**config.mk**
```make
export PLATFORM = ihp-sg13g2
export DESIGN_NAME = draw_scheduler
export DESIGN_NICKNAME = d
export VERILOG_FILES = /design/src/rtl/draw_scheduler.sv
export SDC_FILE = /design/constraint.sdc
export NUM_CORES = 1
export LEC_CHECK = 0
export BUFFER_PORTS_ARGS = -buffer_cell sg13g2_buf_2
export CAP_MARGIN = 5
export CELL_PAD_IN_SITES_DETAIL_PLACEMENT = 0
export CELL_PAD_IN_SITES_GLOBAL_PLACEMENT = 1
export CORE_UTILIZATION = 30
export CTS_CLUSTER_SIZE = 6
export DETAILED_ROUTE_END_ITERATION = 16
export GPL_ROUTABILITY_DRIVEN = 0
export PLACE_DENSITY = 0.62
export REMOVE_ABC_BUFFERS = 1
export SYNTH_ARGS = -nofsm -noshare
export SYNTH_HDL_FRONTEND = slang
export SYNTH_SLANG_ARGS = --single-unit
```
**constraint.sdc**
```tcl
create_clock -name clk -period 1.5 [get_ports clk]
set_input_delay 0.15 -clock clk [delete_from_list [all_inputs] [get_ports clk]]
set_output_delay 0.15 -clock clk [all_outputs]
set_load 0.02 [all_outputs]
```
**src/rtl/draw_scheduler.sv**
```systemverilog
`default_nettype none
// ============================================================================
// Module   : draw_scheduler
// Purpose  : Front-end controller for one circle-drawing engine. It queues
//            draw commands in a FIFO, runs one engine job at a time using the
//            start/done handshake, and arbitrates the shared VGA plot port.
//            An optional full-screen clear sweep can also drive that port.
// Ports    : clk, rst_n (synchronous, active-low)
//            cmd_*         valid/ready command input (x, y, radius, colour)
//            clear_req     one-cycle pulse requesting a screen clear
//            eng_start/eng_done, eng_centre_*/eng_radius/eng_colour to engine
//            eng_vga_*     engine pixel stream, vga_* arbitrated pixel output
//            busy, jobs_done  status
// Options  : `define DRAW_SCHED_CLEAR_EN to build the clear sweep.
// Revision : 1.0 - initial release
// ============================================================================
module draw_scheduler #(
    parameter int FIFO_DEPTH = 4,
    parameter int SCREEN_W   = 160,
    parameter int SCREEN_H   = 120
) (
    input  logic        clk,
    input  logic        rst_n,
    input  logic        cmd_valid,
    output logic        cmd_ready,
    input  logic [7:0]  cmd_x,
    input  logic [6:0]  cmd_y,
    input  logic [7:0]  cmd_r,
    input  logic [2:0]  cmd_colour,
    input  logic        clear_req,
    output logic        eng_start,
    input  logic        eng_done,
    output logic [7:0]  eng_centre_x,
    output logic [6:0]  eng_centre_y,
    output logic [7:0]  eng_radius,
    output logic [2:0]  eng_colour,
    input  logic [7:0]  eng_vga_x,
    input  logic [6:0]  eng_vga_y,
    input  logic [2:0]  eng_vga_colour,
    input  logic        eng_vga_plot,
    output logic [7:0]  vga_x,
    output logic [6:0]  vga_y,
    output logic [2:0]  vga_colour,
    output logic        vga_plot,
    output logic        busy,
    output logic [15:0] jobs_done
);

    localparam int             PTR_W    = $clog2(FIFO_DEPTH);
    localparam logic [PTR_W:0] FULL_CNT = (PTR_W+1)'(FIFO_DEPTH);

    typedef enum logic [2:0] {
        S_IDLE    = 3'd0,
        S_LAUNCH  = 3'd1,
        S_WAIT    = 3'd2,
        S_RELEASE = 3'd3
`ifdef DRAW_SCHED_CLEAR_EN
        , S_CLEAR = 3'd4
`endif
    } state_t;

    state_t state_q, state_d;

    // Command FIFO: entry = {x, y, r, colour}
    logic [25:0]      fifo_q [FIFO_DEPTH];
    logic [PTR_W-1:0] wr_ptr_q, rd_ptr_q;
    logic [PTR_W:0]   count_q;
    logic             w_push, w_pop;
    logic [25:0]      w_head;

    logic [15:0]      jobs_done_q;
    logic             w_clear_pend;

    assign cmd_ready = (count_q != FULL_CNT);
    assign w_push    = cmd_valid && cmd_ready;
    assign w_head    = fifo_q[rd_ptr_q];

`ifdef DRAW_SCHED_CLEAR_EN
    localparam logic [7:0] X_LAST = 8'(SCREEN_W - 1);
    localparam logic [6:0] Y_LAST = 7'(SCREEN_H - 1);

    logic       clear_pend_q;
    logic [7:0] cx_q;
    logic [6:0] cy_q;
    logic       w_start_clear;

    assign w_clear_pend = clear_pend_q;

    // Entering CLEAR consumes the pending request; a pulse landing in that
    // same cycle is merged into the sweep that is just starting.
    always_ff @(posedge clk) begin
        if (!rst_n) begin
            clear_pend_q <= 1'b0;
            cx_q         <= 8'd0;
            cy_q         <= 7'd0;
        end else begin
            if (w_start_clear) begin
                clear_pend_q <= 1'b0;
            end else if (clear_req) begin
                clear_pend_q <= 1'b1;
            end
            if (w_start_clear) begin
                cx_q <= 8'd0;
                cy_q <= 7'd0;
            end else if (state_q == S_CLEAR) begin
                if (cx_q == X_LAST) begin
                    cx_q <= 8'd0;
                    cy_q <= cy_q + 7'd1;
                end else begin
                    cx_q <= cx_q + 8'd1;
                end
            end
        end
    end
`else
    // Clear feature absent: request input and screen size have no effect.
    logic [15:0] w_unused;
    assign w_unused     = {clear_req, 15'(SCREEN_W + SCREEN_H)};
    assign w_clear_pend = 1'b0;
`endif

    // ------------------------------------------------------------------
    // Next-state and output decode
    // ------------------------------------------------------------------
    always_comb begin
        state_d    = state_q;
        w_pop      = 1'b0;
        eng_start  = 1'b0;
        vga_x      = 8'd0;
        vga_y      = 7'd0;
        vga_colour = 3'd0;
        vga_plot   = 1'b0;
`ifdef DRAW_SCHED_CLEAR_EN
        w_start_clear = 1'b0;
`endif
        case (state_q)
            S_IDLE: begin
`ifdef DRAW_SCHED_CLEAR_EN
                if (w_clear_pend) begin
                    w_start_clear = 1'b1;
                    state_d       = S_CLEAR;
                end else
`endif
                if (count_q != '0) begin
                    w_pop   = 1'b1;
                    state_d = S_LAUNCH;
                end
            end
            S_LAUNCH: begin
                eng_start = 1'b1;
                state_d   = S_WAIT;
            end
            S_WAIT: begin
                eng_start  = 1'b1;
                vga_x      = eng_vga_x;
                vga_y      = eng_vga_y;
                vga_colour = eng_vga_colour;
                vga_plot   = eng_vga_plot;
                if (eng_done) begin
                    state_d = S_RELEASE;
                end
            end
            S_RELEASE: begin
                state_d = S_IDLE;
            end
`ifdef DRAW_SCHED_CLEAR_EN
            S_CLEAR: begin
                vga_x    = cx_q;
                vga_y    = cy_q;
                vga_plot = 1'b1;
                if ((cx_q == X_LAST) && (cy_q == Y_LAST)) begin
                    state_d = S_IDLE;
                end
            end
`endif
            default: begin
                state_d = S_IDLE;
            end
        endcase
    end

    // ------------------------------------------------------------------
    // State, FIFO pointers, job parameters and completion counter
    // ------------------------------------------------------------------
    always_ff @(posedge clk) begin
        if (!rst_n) begin
            state_q      <= S_IDLE;
            wr_ptr_q     <= '0;
            rd_ptr_q     <= '0;
            count_q      <= '0;
            eng_centre_x <= 8'd0;
            eng_centre_y <= 7'd0;
            eng_radius   <= 8'd0;
            eng_colour   <= 3'd0;
            jobs_done_q  <= 16'd0;
        end else begin
            state_q <= state_d;
            if (w_push) begin
                wr_ptr_q <= wr_ptr_q + 1'b1;
            end
            if (w_pop) begin
                rd_ptr_q <= rd_ptr_q + 1'b1;
                {eng_centre_x, eng_centre_y, eng_radius, eng_colour} <= w_head;
            end
            case ({w_push, w_pop})
                2'b10:   count_q <= count_q + 1'b1;
                2'b01:   count_q <= count_q - 1'b1;
                default: count_q <= count_q;
            endcase
            if (state_q == S_RELEASE) begin
                jobs_done_q <= jobs_done_q + 16'd1;
            end
        end
    end

    // Storage needs no reset: the pointers and count define what is valid.
    always_ff @(posedge clk) begin
        if (w_push) begin
            fifo_q[wr_ptr_q] <= {cmd_x, cmd_y, cmd_r, cmd_colour};
        end
    end

    assign jobs_done = jobs_done_q;
    assign busy      = (state_q != S_IDLE) || (count_q != '0) || w_clear_pend;

endmodule
`default_nettype wire

```
# Word level (Yosys, flattened, before mapping)
# Memories as Yosys holds them, arrays and structs flattened. A register that Yosys moved wholly into a read port is not among the register bits.
# Cells that the tools add are included.
# op_classes
n_reduce_logical,9
n_eq_ne,8
add_sub_neg,5
n_mux,13
# op_table
cell,count
16-bit by 1-bit adder with 16-bit output (second input constant),1
3-bit 2-to-1 mux,3
3-bit one-hot mux with 3 select lines,1
8-bit 2-to-1 mux,1
7-bit 2-to-1 mux,1
3-bit by 2-bit == test with 1-bit output (second input constant),2
1-bit 2-to-1 mux,6
3-bit one-hot mux with 2 select lines,1
3-bit nonzero test,2
2-bit by 1-bit adder with 2-bit output (second input constant),2
2-bit inequality test (second input constant),2
3-bit by 1-bit adder with 3-bit output (second input constant),1
3-bit by 1-bit == test with 1-bit output (second input constant),1
3-bit zero test,1
3-bit inequality test (second input constant),1
3-bit by 1-bit subtractor with 3-bit output (second input constant),1
2-bit by 1-bit == test with 1-bit output (second input constant),1
2-bit == test (second input constant),1
2-bit AND reduction,1
2-bit nonzero test,1
2-bit OR reduction,1
1-bit logical AND,1
1-bit zero test,1
1-bit logical OR,1
# word_totals
ramBits,104
word_cells,41
inputBits,50
mem_count,1
output_inout_bits,64
register_bits,26
# mem_list
name,words,width,read_ports,rd_clocked_by_memory_dff,write_ports,line,rtl
fifo_q,4,26,1,1,1,65,logic [25:0] fifo_q [FIFO_DEPTH];

# Depth between registers and ports, before layout
# Gate-level depths: netlist of the first run.
# depth
depth_word,5
depth_mapped,8
depth_no_buf,4

# Worst setup path after synthesis of the first run
# OpenSTA, ideal clock, no wires.
# synth_timing
path_type,reg-to-reg
startpoint,"register jobs_done_q[0], in the netlist jobs_done[0]"
endpoint,"register jobs_done_q[13], in the netlist jobs_done[13]"
n_path_buf,2
setup_slack_ps,401
stages_incl_launch_ff,7
arrival_ps,977
setup_ps,122
required_ps,1378
cell_sequence,dfrbpq_1 and4_1 buf_2 nand3_1 buf_4 nor3_1 mux2_1
# synth_via
elab_chain_len,1
# synth_rtl
element,line,rtl
start: declaration,71,logic [15:0] jobs_done_q;
start signal: assignment,211,jobs_done_q <= jobs_done_q + 16'd1;
16-bit by 1-bit adder with 16-bit output,211,
# Every way passes these cells.
# A chain may end at the register's enable or synchronous reset.

# Final worst setup path of the first run
# layout_timing
startpoint,register state_q[1]
endpoint,output vga_x[5]
# layout_via
elab_chain_len,2
# layout_rtl
element,line,rtl
start: declaration,62,"state_t state_q, state_d;"
start signal: assignment,197,state_q <= state_d;
3-bit by 2-bit == test with 1-bit output,136,case (state_q)
8-bit 2-to-1 mux,136,
end: declaration,41,"output logic [7:0] vga_x,"
# Every way passes these cells.

==> results of run 1 <==
[Yosys cell counts]
library cell	n
xnor2_1	7
nand2b_1	1
a21o_1	2
or2_1	1
or3_1	5
mux2_2	18
nand3_1	11
nor4_1	1
buf_8	8
nor3_2	4
buf_2	12
nand2b_2	1
tiehi	1
buf_1	16
inv_1	9
nor2_1	18
buf_16	7
nand2_1	33
nand4_1	7
nor3_1	4
a221oi_1	1
mux2_1	88
xor2_1	7
o21ai_1	35
and2_1	22
nor2b_1	1
mux4_1	26
a21oi_2	1
a21oi_1	35
dfrbpq_1	155
buf_4	3
and4_1	2
[cell type report]
type | instances | area share (%)
multi-input combinational | 331 | 28.2
clock inverter | 5 | 0.159
inverter | 9 | 0.285
timing repair buffer | 199 | 11.9
tie | 155 | 6.55
clock buffer | 49 | 8.76
sequential | 155 | 44.2
[stage by stage]
step	cells	total power [W]	area [sq um]
after floorplan	650	0.00926	13600
after global placement	820	0.0102	15200
after detailed placement	820	0.0103	15200
after CTS	902	0.0149	17200
after global routing	903	0.0154	17200
final	903	0.0148	17200
[cells by family after synthesis]
logic type,Yosys count,share of synthesized area [%]
buf+inv,55,6.21
compound gates,74,5.20
xor+xnor,14,1.53
flops,155,57.3
simple gates,111,7.49
other cells,1,0.0547
mux,132,22.2
[sequential cells by signal, indices dropped and copies added (netlist names)]
signal and cells:
fifo_q 104, wr_ptr_q 2, eng_colour 3, eng_centre_x 8
jobs_done 16, eng_radius 8, eng_centre_y 7, state_q 2
count_q 3, rd_ptr_q 2
[worst max path at each step]
| stage | from | to | slack, ps | cells after the start |
|---|---|---|---|---|
| after global routing | state_q[1]$_SDFFE_PN0P_ | vga_x[5] | 5 | 4 |
| after global placement | count_q[0]$_SDFFE_PN0P_ | fifo_q[2][6]$_DFFE_PP_ | 190 | 6 |
| after detailed placement | count_q[0]$_SDFFE_PN0P_ | fifo_q[2][6]$_DFFE_PP_ | 180 | 6 |
| after floorplan | count_q[2]$_SDFFE_PN0P_ | rd_ptr_q[0]$_SDFFE_PN0P_ | -180 | 4 |
| after CTS | count_q[2]$_SDFFE_PN0P_ | busy | 80 | 4 |
| final | state_q[1]$_SDFFE_PN0P_ | vga_x[5] | 130 | 4 |
[critical path, stage by stage (launching register included)]
cell and delay, ps:
dfrbpq_1 240, nor2b_2 210, buf_1 180, and2_1 120, buf_2 100
[what timing repair did]
item,CTS,global route
hold endpoints to repair,87,1
hold buffers,28,1
setup endpoints to repair,7,1
resized for setup,1,1
[layer usage]
metal	vias up	part of all wire [%]	wire length [microns]	track usage, %
Metal4	0	0.17	41	0
Metal1	2649	-	-	-
Metal3	10	50	12200	10.0
Metal2	2090	50	12200	12.2
Metal5	-	0	0	0
[power by group through the flow]
stage	Sequential [W]	Clock (W)	Combinational [W]
after detailed placement	0.00761	0	0.00265
after global routing	0.00766	0.00484	0.00293
after global placement	0.00760	0	0.00264
after CTS	0.00757	0.00465	0.00272
final	0.00755	0.00456	0.00268
after floorplan	0.00765	0	0.00160
[cells in the final DEF (no fill, tap or decap), types with 2 or more instances in the layout]
cell | synthesis | routed
or3_1 | 5 | 5
nand3_1 | 11 | 11
xor2_1 | 7 | 7
mux2_1 | 88 | 88
buf_2 | 12 | 132
o21ai_1 | 35 | 35
tiehi | 1 | 155
mux4_1 | 26 | 26
nor2_1 | 18 | 18
a21o_1 | 2 | 2
nor3_1 | 4 | 4
buf_16 | 7 | 16
buf_8 | 8 | 38
mux2_2 | 18 | 18
and4_1 | 2 | 2
nand4_1 | 7 | 7
a21oi_1 | 35 | 35
xnor2_1 | 7 | 7
nand2_1 | 33 | 33
dlygate4sd3_1 | 0 | 29
nor3_2 | 4 | 4
dfrbpq_1 | 155 | 155
buf_1 | 16 | 32
inv_1 | 9 | 14
and2_1 | 22 | 22
==> impl_metrics.py, run 1 <==
metrics = {
    "worst_setup_path": {
        "worstSetupStartpointType": "flop",
        "rrSetupSlack_ps": 210,
        "arrival_ps": 1220,
        "cp-end-kind": "primary output",
        "crit_type": "reg2out",
        "reg2reg_to": "fifo_q[2][6]$_DFFE_PP_",
        "crit_fanout": 8,
        "r2r_cells": 6,
        "worstReg2RegStart": "count_q[0]$_SDFFE_PN0P_",
        "required_ps": 1350,
    },
    "pwr": {
        "ir_drop_uv": 9860,
        "clkPwrFrac_pct": 30.9,
        "p_per_area_nw_per_um2": 861,
        "switchingPower_w": 0.00307,
        "pwr-share-seq_pct": 51.1,
        "combinationalPowerShare_pct": 18.1,
        "power.leakage_nw": 1770,
        "sw_frac_of_total_pct": 20.8,
        "power.internal_w": 0.0117,
    },
    "outcome": {
        "status": "finished, violations left",
        "violations": "fanout limit",
    },
    "placement": {
        "hpwl_microns": 18000,
        "place_ws_ps": 184,
        "port_buffers": 112,
    },
    "clocking": {
        "clk_latency_ps": 370,
        "postCtsSetupBuffers": 0,
        "root_buffer": "buf_8",
        "cts_tree": "done",
        "cts_buffer_depth": 3,
        "cts_sinks": 155,
        "cts.clk_slew.worst_paths_ps": 20,
        "h-tree-depth": 5,
        "cts_made_buffers": 49,
    },
    "detailed_routing": {
        "ant_nets": 0,
        "dr.pass1.iters": 4,
        "drt_iter0_markers": 159,
        "routed_wl_microns": 24400,
        "drt-wirelength-per-cell_microns": 27.1,
        "via_per_inst": 5.26,
        "drc": 0,
        "via_count": 4749,
    },
    "min_path": {
        "hold_class": "reg2reg",
        "hold_start": "eng_radius[0]$_SDFFE_PN0P_",
        "min_to": "eng_radius[0]$_SDFFE_PN0P_",
        "hold_depth": 2,
    },
    "sta": {
        "worstMarginPinSlew_ps": 328,
        "slew_headroom_pct": 86.9,
        "setup_ws_ps": 132,
        "setup_violations": 0,
        "drv_fanout": 1,
        "maxSlewViolCount": 0,
        "finalHoldViolCount": 0,
        "final.setup.tns_ps": 0,
        "period_needed_ps": 1370,
        "clock-skew-final_ps": 3.99,
        "holdWs_ps": 302,
        "fmax_mhz": 731,
        "period_share_pct": 91.2,
        "rsz0062_at_grt": "false",
    },
    "run": {
        "drv_cap": 0,
    },
    "logic_synthesis": {
        "synth_warnings": 1,
        "yosys.area.top_type_share_pct": 57.3,
        "syn_inst": 542,
        "synth_area_sq_um": 13300,
        "synth-seq-area-share_pct": 57.3,
        "avgSynthCellArea_sq_um": 24.5,
        "ys_ff_latch": 155,
        "yosysTopAreaCell": "dfrbpq_1",
        "ys_types": 32,
        "synthTopCellsByArea": "dfrbpq_1 57%, mux2_1 12%, mux4_1 7.5%",
    },
    "floorplan": {
        "die-width_microns": 245,
        "num_rows": 55,
        "core_sq_um": 43600,
        "die_y_microns": 245,
        "pin_count": 114,
        "initial_core_util_pct": 30.4,
        "nWellTaps": 0,
        "die_area_sq_um": 60100,
    },
    "global_route": {
        "grt.overflow.total": 0,
        "first_global_vias": 5364,
        "grt_pass1_wl_microns": 38000,
        "grt_max_degree": 17,
        "antenna_found_initial": 0,
        "track_usage_pct": 5.51,
    },
    "cells_and_area": {
        "multi_input_area_sq_um": 4840,
        "final_util_pct": 39.4,
        "regArea_sq_um": 7590,
        "antenna_cells": 0,
        "drive_above_1_share_pct": 23.5,
        "final_nets": 950,
        "n_fill_cell": 2658,
        "area_growth_pct": 29.5,
    },
}
No activity file was read; power rests on OpenSTA's default activity.
==> run 2, diff against run 1 <==
--- a/config.mk
+++ b/config.mk
@@ -9,11 +9,12 @@
 export CAP_MARGIN = 5
 export CELL_PAD_IN_SITES_DETAIL_PLACEMENT = 0
 export CELL_PAD_IN_SITES_GLOBAL_PLACEMENT = 1
-export CORE_UTILIZATION = 30
-export CTS_CLUSTER_SIZE = 6
+export CORE_MARGIN = 17
+export CORE_UTILIZATION = 31
+export CTS_CLUSTER_SIZE = 8
 export DETAILED_ROUTE_END_ITERATION = 16
 export GPL_ROUTABILITY_DRIVEN = 0
-export PLACE_DENSITY = 0.62
+export PLACE_DENSITY = 0.63
 export REMOVE_ABC_BUFFERS = 1
 export SYNTH_ARGS = -nofsm -noshare
 export SYNTH_HDL_FRONTEND = slang
==> run 2 against run 1 <==
Net effect:
- the run still ends with fanout limit unresolved
- critical path depth up 1
- design area decreased by 0.22%
- clock power about the same
- final cell count did not move
- critical endpoint is now fifo_q[1][0]$_DFFE_PP_
==> impl_metrics.py, run 2 (synthesis results as in run 1) <==
metrics = {
    "placement": {
        "port_buffers": 112,
        "dp.cells": 820,
        "hpwl_microns": 18100,
    },
    "detailed_routing": {
        "via_count": 4755,
        "ant_nets": 0,
        "drt-wirelength-per-cell_microns": 26.7,
        "dr.pass1.iters": 4,
        "route.metal3.wl_microns": 12100,
        "wl_metal2_microns": 11700,
        "drt_iter0_markers": 138,
        "wl_metal4_microns": 220,
        "drc": 0,
        "via_per_inst": 5.27,
        "routed_wl_microns": 24100,
    },
    "floorplan": {
        "die_area_sq_um": 58000,
        "nWellTaps": 0,
        "die-width_microns": 241,
        "num_rows": 54,
        "pin_count": 114,
        "initial_core_util_pct": 31.5,
        "die_y_microns": 241,
        "core_sq_um": 42100,
    },
    "cells_and_area": {
        "antenna_cells": 0,
        "regMostFlops": "fifo_q",
        "stdcell_count": 903,
        "drive_above_1_share_pct": 23.0,
        "final_nets": 950,
        "final_cell_mix": "155 x dfrbpq_1, 155 x tiehi, 127 x buf_2, 88 x mux2_1, 37 x buf_1",
        "area_growth_pct": 29.2,
        "largest_reg_flops": 104,
    },
    "global_route": {
        "track_usage_pct": 5.59,
        "grt_max_degree": 17,
        "grt.overflow.total": 0,
        "antenna_found_initial": 0,
        "grt_pass1_wl_microns": 36800,
        "first_global_vias": 5250,
    },
    "run": {
        "drv_cap": 0,
    },
    "sta": {
        "period_share_pct": 91.8,
        "setup_violations": 0,
        "final.setup.tns_ps": 0,
        "drv_fanout": 1,
        "maxSlewViolCount": 0,
        "period_needed_ps": 1380,
        "rsz0062_at_grt": "false",
        "clock-skew-final_ps": 12.9,
        "fmax_mhz": 726,
        "slew_headroom_pct": 86.9,
        "finalHoldViolCount": 0,
        "worstMarginPinSlew_ps": 329,
    },
    "clocking": {
        "clk_latency_ps": 380,
        "cts_made_buffers": 49,
        "cts_sinks": 155,
        "h-tree-depth": 5,
        "root_buffer": "buf_8",
        "cts_tree": "done",
        "cts.clk_slew.worst_paths_ps": 30,
        "cts_buffer_depth": 3,
    },
    "pwr": {
        "clkPwrFrac_pct": 30.9,
        "switchingPower_w": 0.00306,
        "ir_drop_uv": 7510,
        "combinationalPowerShare_pct": 18.1,
        "sw_frac_of_total_pct": 20.7,
        "power.internal_w": 0.0117,
        "p_per_area_nw_per_um2": 863,
        "power.leakage_nw": 1680,
        "pwr-share-seq_pct": 51.0,
    },
    "outcome": {
        "violations": "fanout limit",
        "status": "finished, violations left",
    },
    "worst_setup_path": {
        "crit_fanout": 8,
        "worstSetupStartpointType": "flop",
        "cp-end-kind": "flop",
        "required_ps": 1760,
        "arrival_ps": 1630,
        "crit_type": "reg2reg",
    },
    "min_path": {
        "hold_class": "in2reg",
    },
}
[run 2: changes by cell type in the layout (fill, tap and decap cells not counted), sizes merged]
cell / delta
buf: +1
dlygate4sd3: -1
[run 2: final cells by class]
type,count,area [sq um]
Sequential cell,155,7590
Inverter,9,49.0
Timing Repair Buffer,199,2000
Clock buffer,49,1500
Clock inverter,5,27.2
Multi-Input combinational cell,331,4840
Tie cell,155,1120
Fill cell,2526,25000
[run 2: repair_timing]
action,in CTS,in global routing
gates cloned,0,0
endpoints found under the hold margin,91,0
resized for setup,2,4
setup buffers,0,1
endpoints found under the setup margin,17,17
hold buffers,28,0
[run 2: power groups by stage]
stage               clock network, W  logic (W)  registers (W)
CTS                          0.00464    0.00271        0.00756
global route                 0.00485    0.00294        0.00765
floorplan                          0    0.00160        0.00765
global placement                   0    0.00263        0.00760
detailed placement                 0    0.00264        0.00761
finish                       0.00457    0.00267        0.00754
[run 2: stage by stage]
step | cell area [sq um] | power [W] | hold WS [ps] | utilization, % | worst slack (ps)
after CTS | 17100 | 0.0149 | 4.02 | 40.6 | 2.40
after global placement | 15100 | 0.0102 | 300 | 35.9 | 98.4
final | 17100 | 0.0148 | 18.0 | 40.7 | 123
after detailed placement | 15100 | 0.0103 | 299 | 35.9 | 71.6
after global routing | 17100 | 0.0154 | 17.0 | 40.7 | 13.8
after floorplan | 13600 | 0.00926 | 237 | - | -181
[run 2: worst paths after layout]
kind                                endpoint  depth (start not counted)  slack [ps]                       start
setup / recovery      fifo_q[1][0]$_DFFE_PP_                          5         120     count_q[0]$_SDFFE_PN0P_
hold / removal       fifo_q[1][14]$_DFFE_PP_                          2          20                    cmd_y[3]
setup reg to reg      fifo_q[1][0]$_DFFE_PP_                          5         120     count_q[0]$_SDFFE_PN0P_
hold reg to reg   eng_radius[0]$_SDFFE_PN0P_                          2         300  eng_radius[0]$_SDFFE_PN0P_
[run 2: routing by layer]
layer	share of wire [%]	vias to the layer above	global-route usage [%]
Metal1	-	2646	-
Metal2	49	2085	12.4
Metal3	50	24	10.2
Metal4	0.91	0	0
Metal5	0	-	0
[run 2: critical path, cell delays in order, from the launching register on]
cell      delay, ps
dfrbpq_1        230
nand2b_2        120
o21ai_1         160
nor3_2          310
buf_4           240
mux2_2          190
==> run 3, diff against run 2 <==
--- a/config.mk
+++ b/config.mk
@@ -5,6 +5,7 @@
 export SDC_FILE = /design/constraint.sdc
 export NUM_CORES = 1
 export LEC_CHECK = 0
+export ABC_AREA = 1
 export BUFFER_PORTS_ARGS = -buffer_cell sg13g2_buf_2
 export CAP_MARGIN = 5
 export CELL_PAD_IN_SITES_DETAIL_PLACEMENT = 0
@@ -14,7 +15,7 @@
 export CTS_CLUSTER_SIZE = 8
 export DETAILED_ROUTE_END_ITERATION = 16
 export GPL_ROUTABILITY_DRIVEN = 0
-export PLACE_DENSITY = 0.63
+export PLACE_DENSITY = 0.66
 export REMOVE_ABC_BUFFERS = 1
 export SYNTH_ARGS = -nofsm -noshare
 export SYNTH_HDL_FRONTEND = slang
==> run 3 against run 2 <==
Net effect:
- the flow still finishes with violations (fanout limit)
- sequential cell count unchanged
- global-route usage up 0.11 points
- highest routed layer unchanged
- largest cell class unchanged
- worst hold slack better by 8.4 ps
==> impl_metrics.py, run 3 <==
metrics = {
    "floorplan": {
        "num_rows": 53,
        "pin_count": 114,
        "initial_core_util_pct": 31.5,
        "die-width_microns": 237,
        "die_area_sq_um": 56200,
        "core_sq_um": 40600,
        "die_y_microns": 237,
        "nWellTaps": 0,
    },
    "logic_synthesis": {
        "ys_ff_latch": 155,
        "syn_inst": 761,
        "avgSynthCellArea_sq_um": 16.8,
        "synth_area_sq_um": 12800,
        "yosysTopAreaCell": "dfrbpq_1",
        "synthTopCellsByArea": "dfrbpq_1 59%, o21ai_1 9.7%, nand2_1 6.9%",
        "yosys.area.top_type_share_pct": 59.4,
        "synthFlopType": "dfrbpq_1",
        "yosys.cell_count.top_type": "dfrbpq_1",
        "synth_top_cells_by_count": "155 x dfrbpq_1, 137 x o21ai_1, 121 x nand2_1, 75 x inv_1, 60 x a21oi_1",
        "synth_warnings": 1,
        "synth-seq-area-share_pct": 59.4,
        "ys_types": 20,
    },
    "clocking": {
        "cts_buffer_depth": 3,
        "root_buffer": "buf_8",
        "cts_tree": "done",
        "cts_made_buffers": 49,
        "cts.clk_slew.worst_paths_ps": 30,
        "clk_latency_ps": 370,
        "cts_sinks": 155,
        "h-tree-depth": 5,
    },
    "worst_setup_path": {
        "worstPathCellList": "nand2_2 -> nor2_2 -> nand4_1 -> nor3_2 -> nand4_1 -> buf_1 -> nor2_2 -> nand2_2 -> nor2_2 -> o21ai_1 -> nor2b_1",
        "crit_type": "reg2reg",
        "cp_slowest_cell": "dfrbpq_1",
        "crit_buf_inv": 1,
        "required_ps": 1750,
        "max_stage_delay_ps": 220,
        "cpMostUsedCell": "nor2_2",
        "crit_family": "simple AND/OR/NAND/NOR gates",
        "r2r_cells": 11,
        "cp-end-kind": "flop",
        "cp_num_cells": 11,
        "crit_fanout": 4,
        "worstSetupStartpointType": "flop",
        "arrival_ps": 1620,
    },
    "detailed_routing": {
        "routed_wl_microns": 24200,
        "via_count": 5745,
        "route.metal3.wl_microns": 12200,
        "wl_metal4_microns": 34,
        "dr.pass1.iters": 6,
        "ant_nets": 0,
        "drt-wirelength-per-cell_microns": 21.6,
        "drt_iter0_markers": 158,
        "wl_metal2_microns": 12000,
        "via_per_inst": 5.13,
        "drc": 0,
    },
    "cells_and_area": {
        "n_fill_cell": 2535,
        "drive_above_1_share_pct": 17.2,
        "fin_area_sq_um": 16800,
        "antenna_cells": 0,
        "final_util_pct": 41.4,
        "largest_reg_flops": 104,
        "area_growth_pct": 31.5,
        "final_nets": 1167,
        "final_cell_mix": "155 x dfrbpq_1, 155 x tiehi, 137 x o21ai_1, 131 x buf_2, 120 x nand2_1",
        "regMostFlops": "fifo_q",
    },
    "pwr": {
        "power.leakage_nw": 1570,
        "combinationalPowerShare_pct": 19.7,
        "ir_drop_uv": 12100,
        "switchingPower_w": 0.00347,
        "sw_frac_of_total_pct": 23.2,
        "clkPwrFrac_pct": 30.4,
        "power.internal_w": 0.0115,
        "total_power_w": 0.0150,
        "p_per_area_nw_per_um2": 891,
        "pwr-share-seq_pct": 49.9,
    },
    "outcome": {
        "violations": "fanout limit",
        "status": "finished, violations left",
    },
    "global_route": {
        "track_usage_pct": 5.70,
        "antenna_found_initial": 0,
        "grt.overflow.total": 0,
        "grt_pass1_wl_microns": 37300,
        "first_global_vias": 6001,
        "grt_max_degree": 17,
    },
    "min_path": {
        "hold_class": "in2reg",
        "hold_depth": 3,
    },
    "sta": {
        "fmax_mhz": 726,
        "drv_fanout": 1,
        "maxSlewViolCount": 0,
        "period_share_pct": 91.8,
        "worstMarginPinSlew_ps": 235,
        "period_needed_ps": 1380,
        "rsz0062_at_grt": "false",
        "setup_ws_ps": 122,
        "setup_violations": 0,
        "slew_headroom_pct": 90.6,
        "clock-skew-final_ps": 3.41,
        "finalHoldViolCount": 0,
    },
    "run": {
        "drv_cap": 0,
    },
    "placement": {
        "hpwl_microns": 18400,
        "placed_cell_area_sq_um": 15200,
        "port_buffers": 112,
        "place_ws_ps": 116,
    },
}
## run 3: cell count changes in the layout (fill, tap and decap cells not counted), sizes merged, moves of 26 or more
| cell | change |
|---|---|
| buf | +28 |
| o21ai | +102 |
| mux2 | -80 |
| a22oi | +26 |
| nand2 | +91 |
| inv | +66 |
| mux4 | -26 |
## run 3: through the flow
stage	std cells	hold slack, ps	TNS, ps
finish	1120	26.4	0
global route	1120	8.30	0
CTS	1120	3.44	0
detailed placement	1063	279	0
global placement	1063	276	0
floorplan	864	237	-47170
## run 3: layout make-up
| type | instances | area [sq um] | area share, % |
|---|---|---|---|
| clock buffer | 49 | 1500 | 8.94 |
| tie | 155 | 1120 | 6.69 |
| clock inverter | 5 | 27.2 | 0.162 |
| multi-input combinational | 479 | 4410 | 26.2 |
| timing repair buffer | 202 | 1750 | 10.4 |
| sequential | 155 | 7590 | 45.1 |
| inverter | 75 | 408 | 2.43 |
## run 3: power groups by stage
stage / registers [W] / clock network, W / logic [W]
floorplan: 0.00763 / 0 / 0.00180
global placement: 0.00751 / 0 / 0.00294
detailed placement: 0.00753 / 0 / 0.00296
CTS: 0.00749 / 0.00463 / 0.00299
global route: 0.00757 / 0.00483 / 0.00332
finish: 0.00748 / 0.00455 / 0.00295
## run 3: final timing paths
kind | from | to | slack (ps)
worst min register to register | fifo_q[3][17]$_DFFE_PP_ | fifo_q[3][17]$_DFFE_PP_ | 280
worst max-delay path | state_q[1]$_SDFFE_PN0P_ | jobs_done[14]$_SDFFE_PN0P_ | 120
worst min-delay path | cmd_colour[1] | fifo_q[1][1]$_DFFE_PP_ | 30
worst max register to register | state_q[1]$_SDFFE_PN0P_ | jobs_done[14]$_SDFFE_PN0P_ | 120
## run 3: timing repair
action | 4_1_cts | 5_1_grt
endpoints found under the hold margin | 3 | 0
setup buffers | 0 | 0
setup endpoints to repair | 0 | 15
hold buffers | 3 | 0
resized for setup | 0 | 3
## run 3: metal layers
layer   part of all wire (%)  GRT usage [%]
Metal2                    50           12.3
Metal4                  0.14              0
Metal5                     0              0
Metal3                    50           10.6
## run 3: logic make-up after synthesis
| logic type | share of synthesized area, % |
|---|---|
| compound gates | 16.2 |
| buf+inv | 6.09 |
| flops | 59.4 |
| mux | 3.69 |
| other cells | 0.0567 |
| simple gates | 14.6 |
## run 3: worst min-delay path: stages
cell and delay (ps):
buf_2 60, inv_1 80, o21ai_1 70
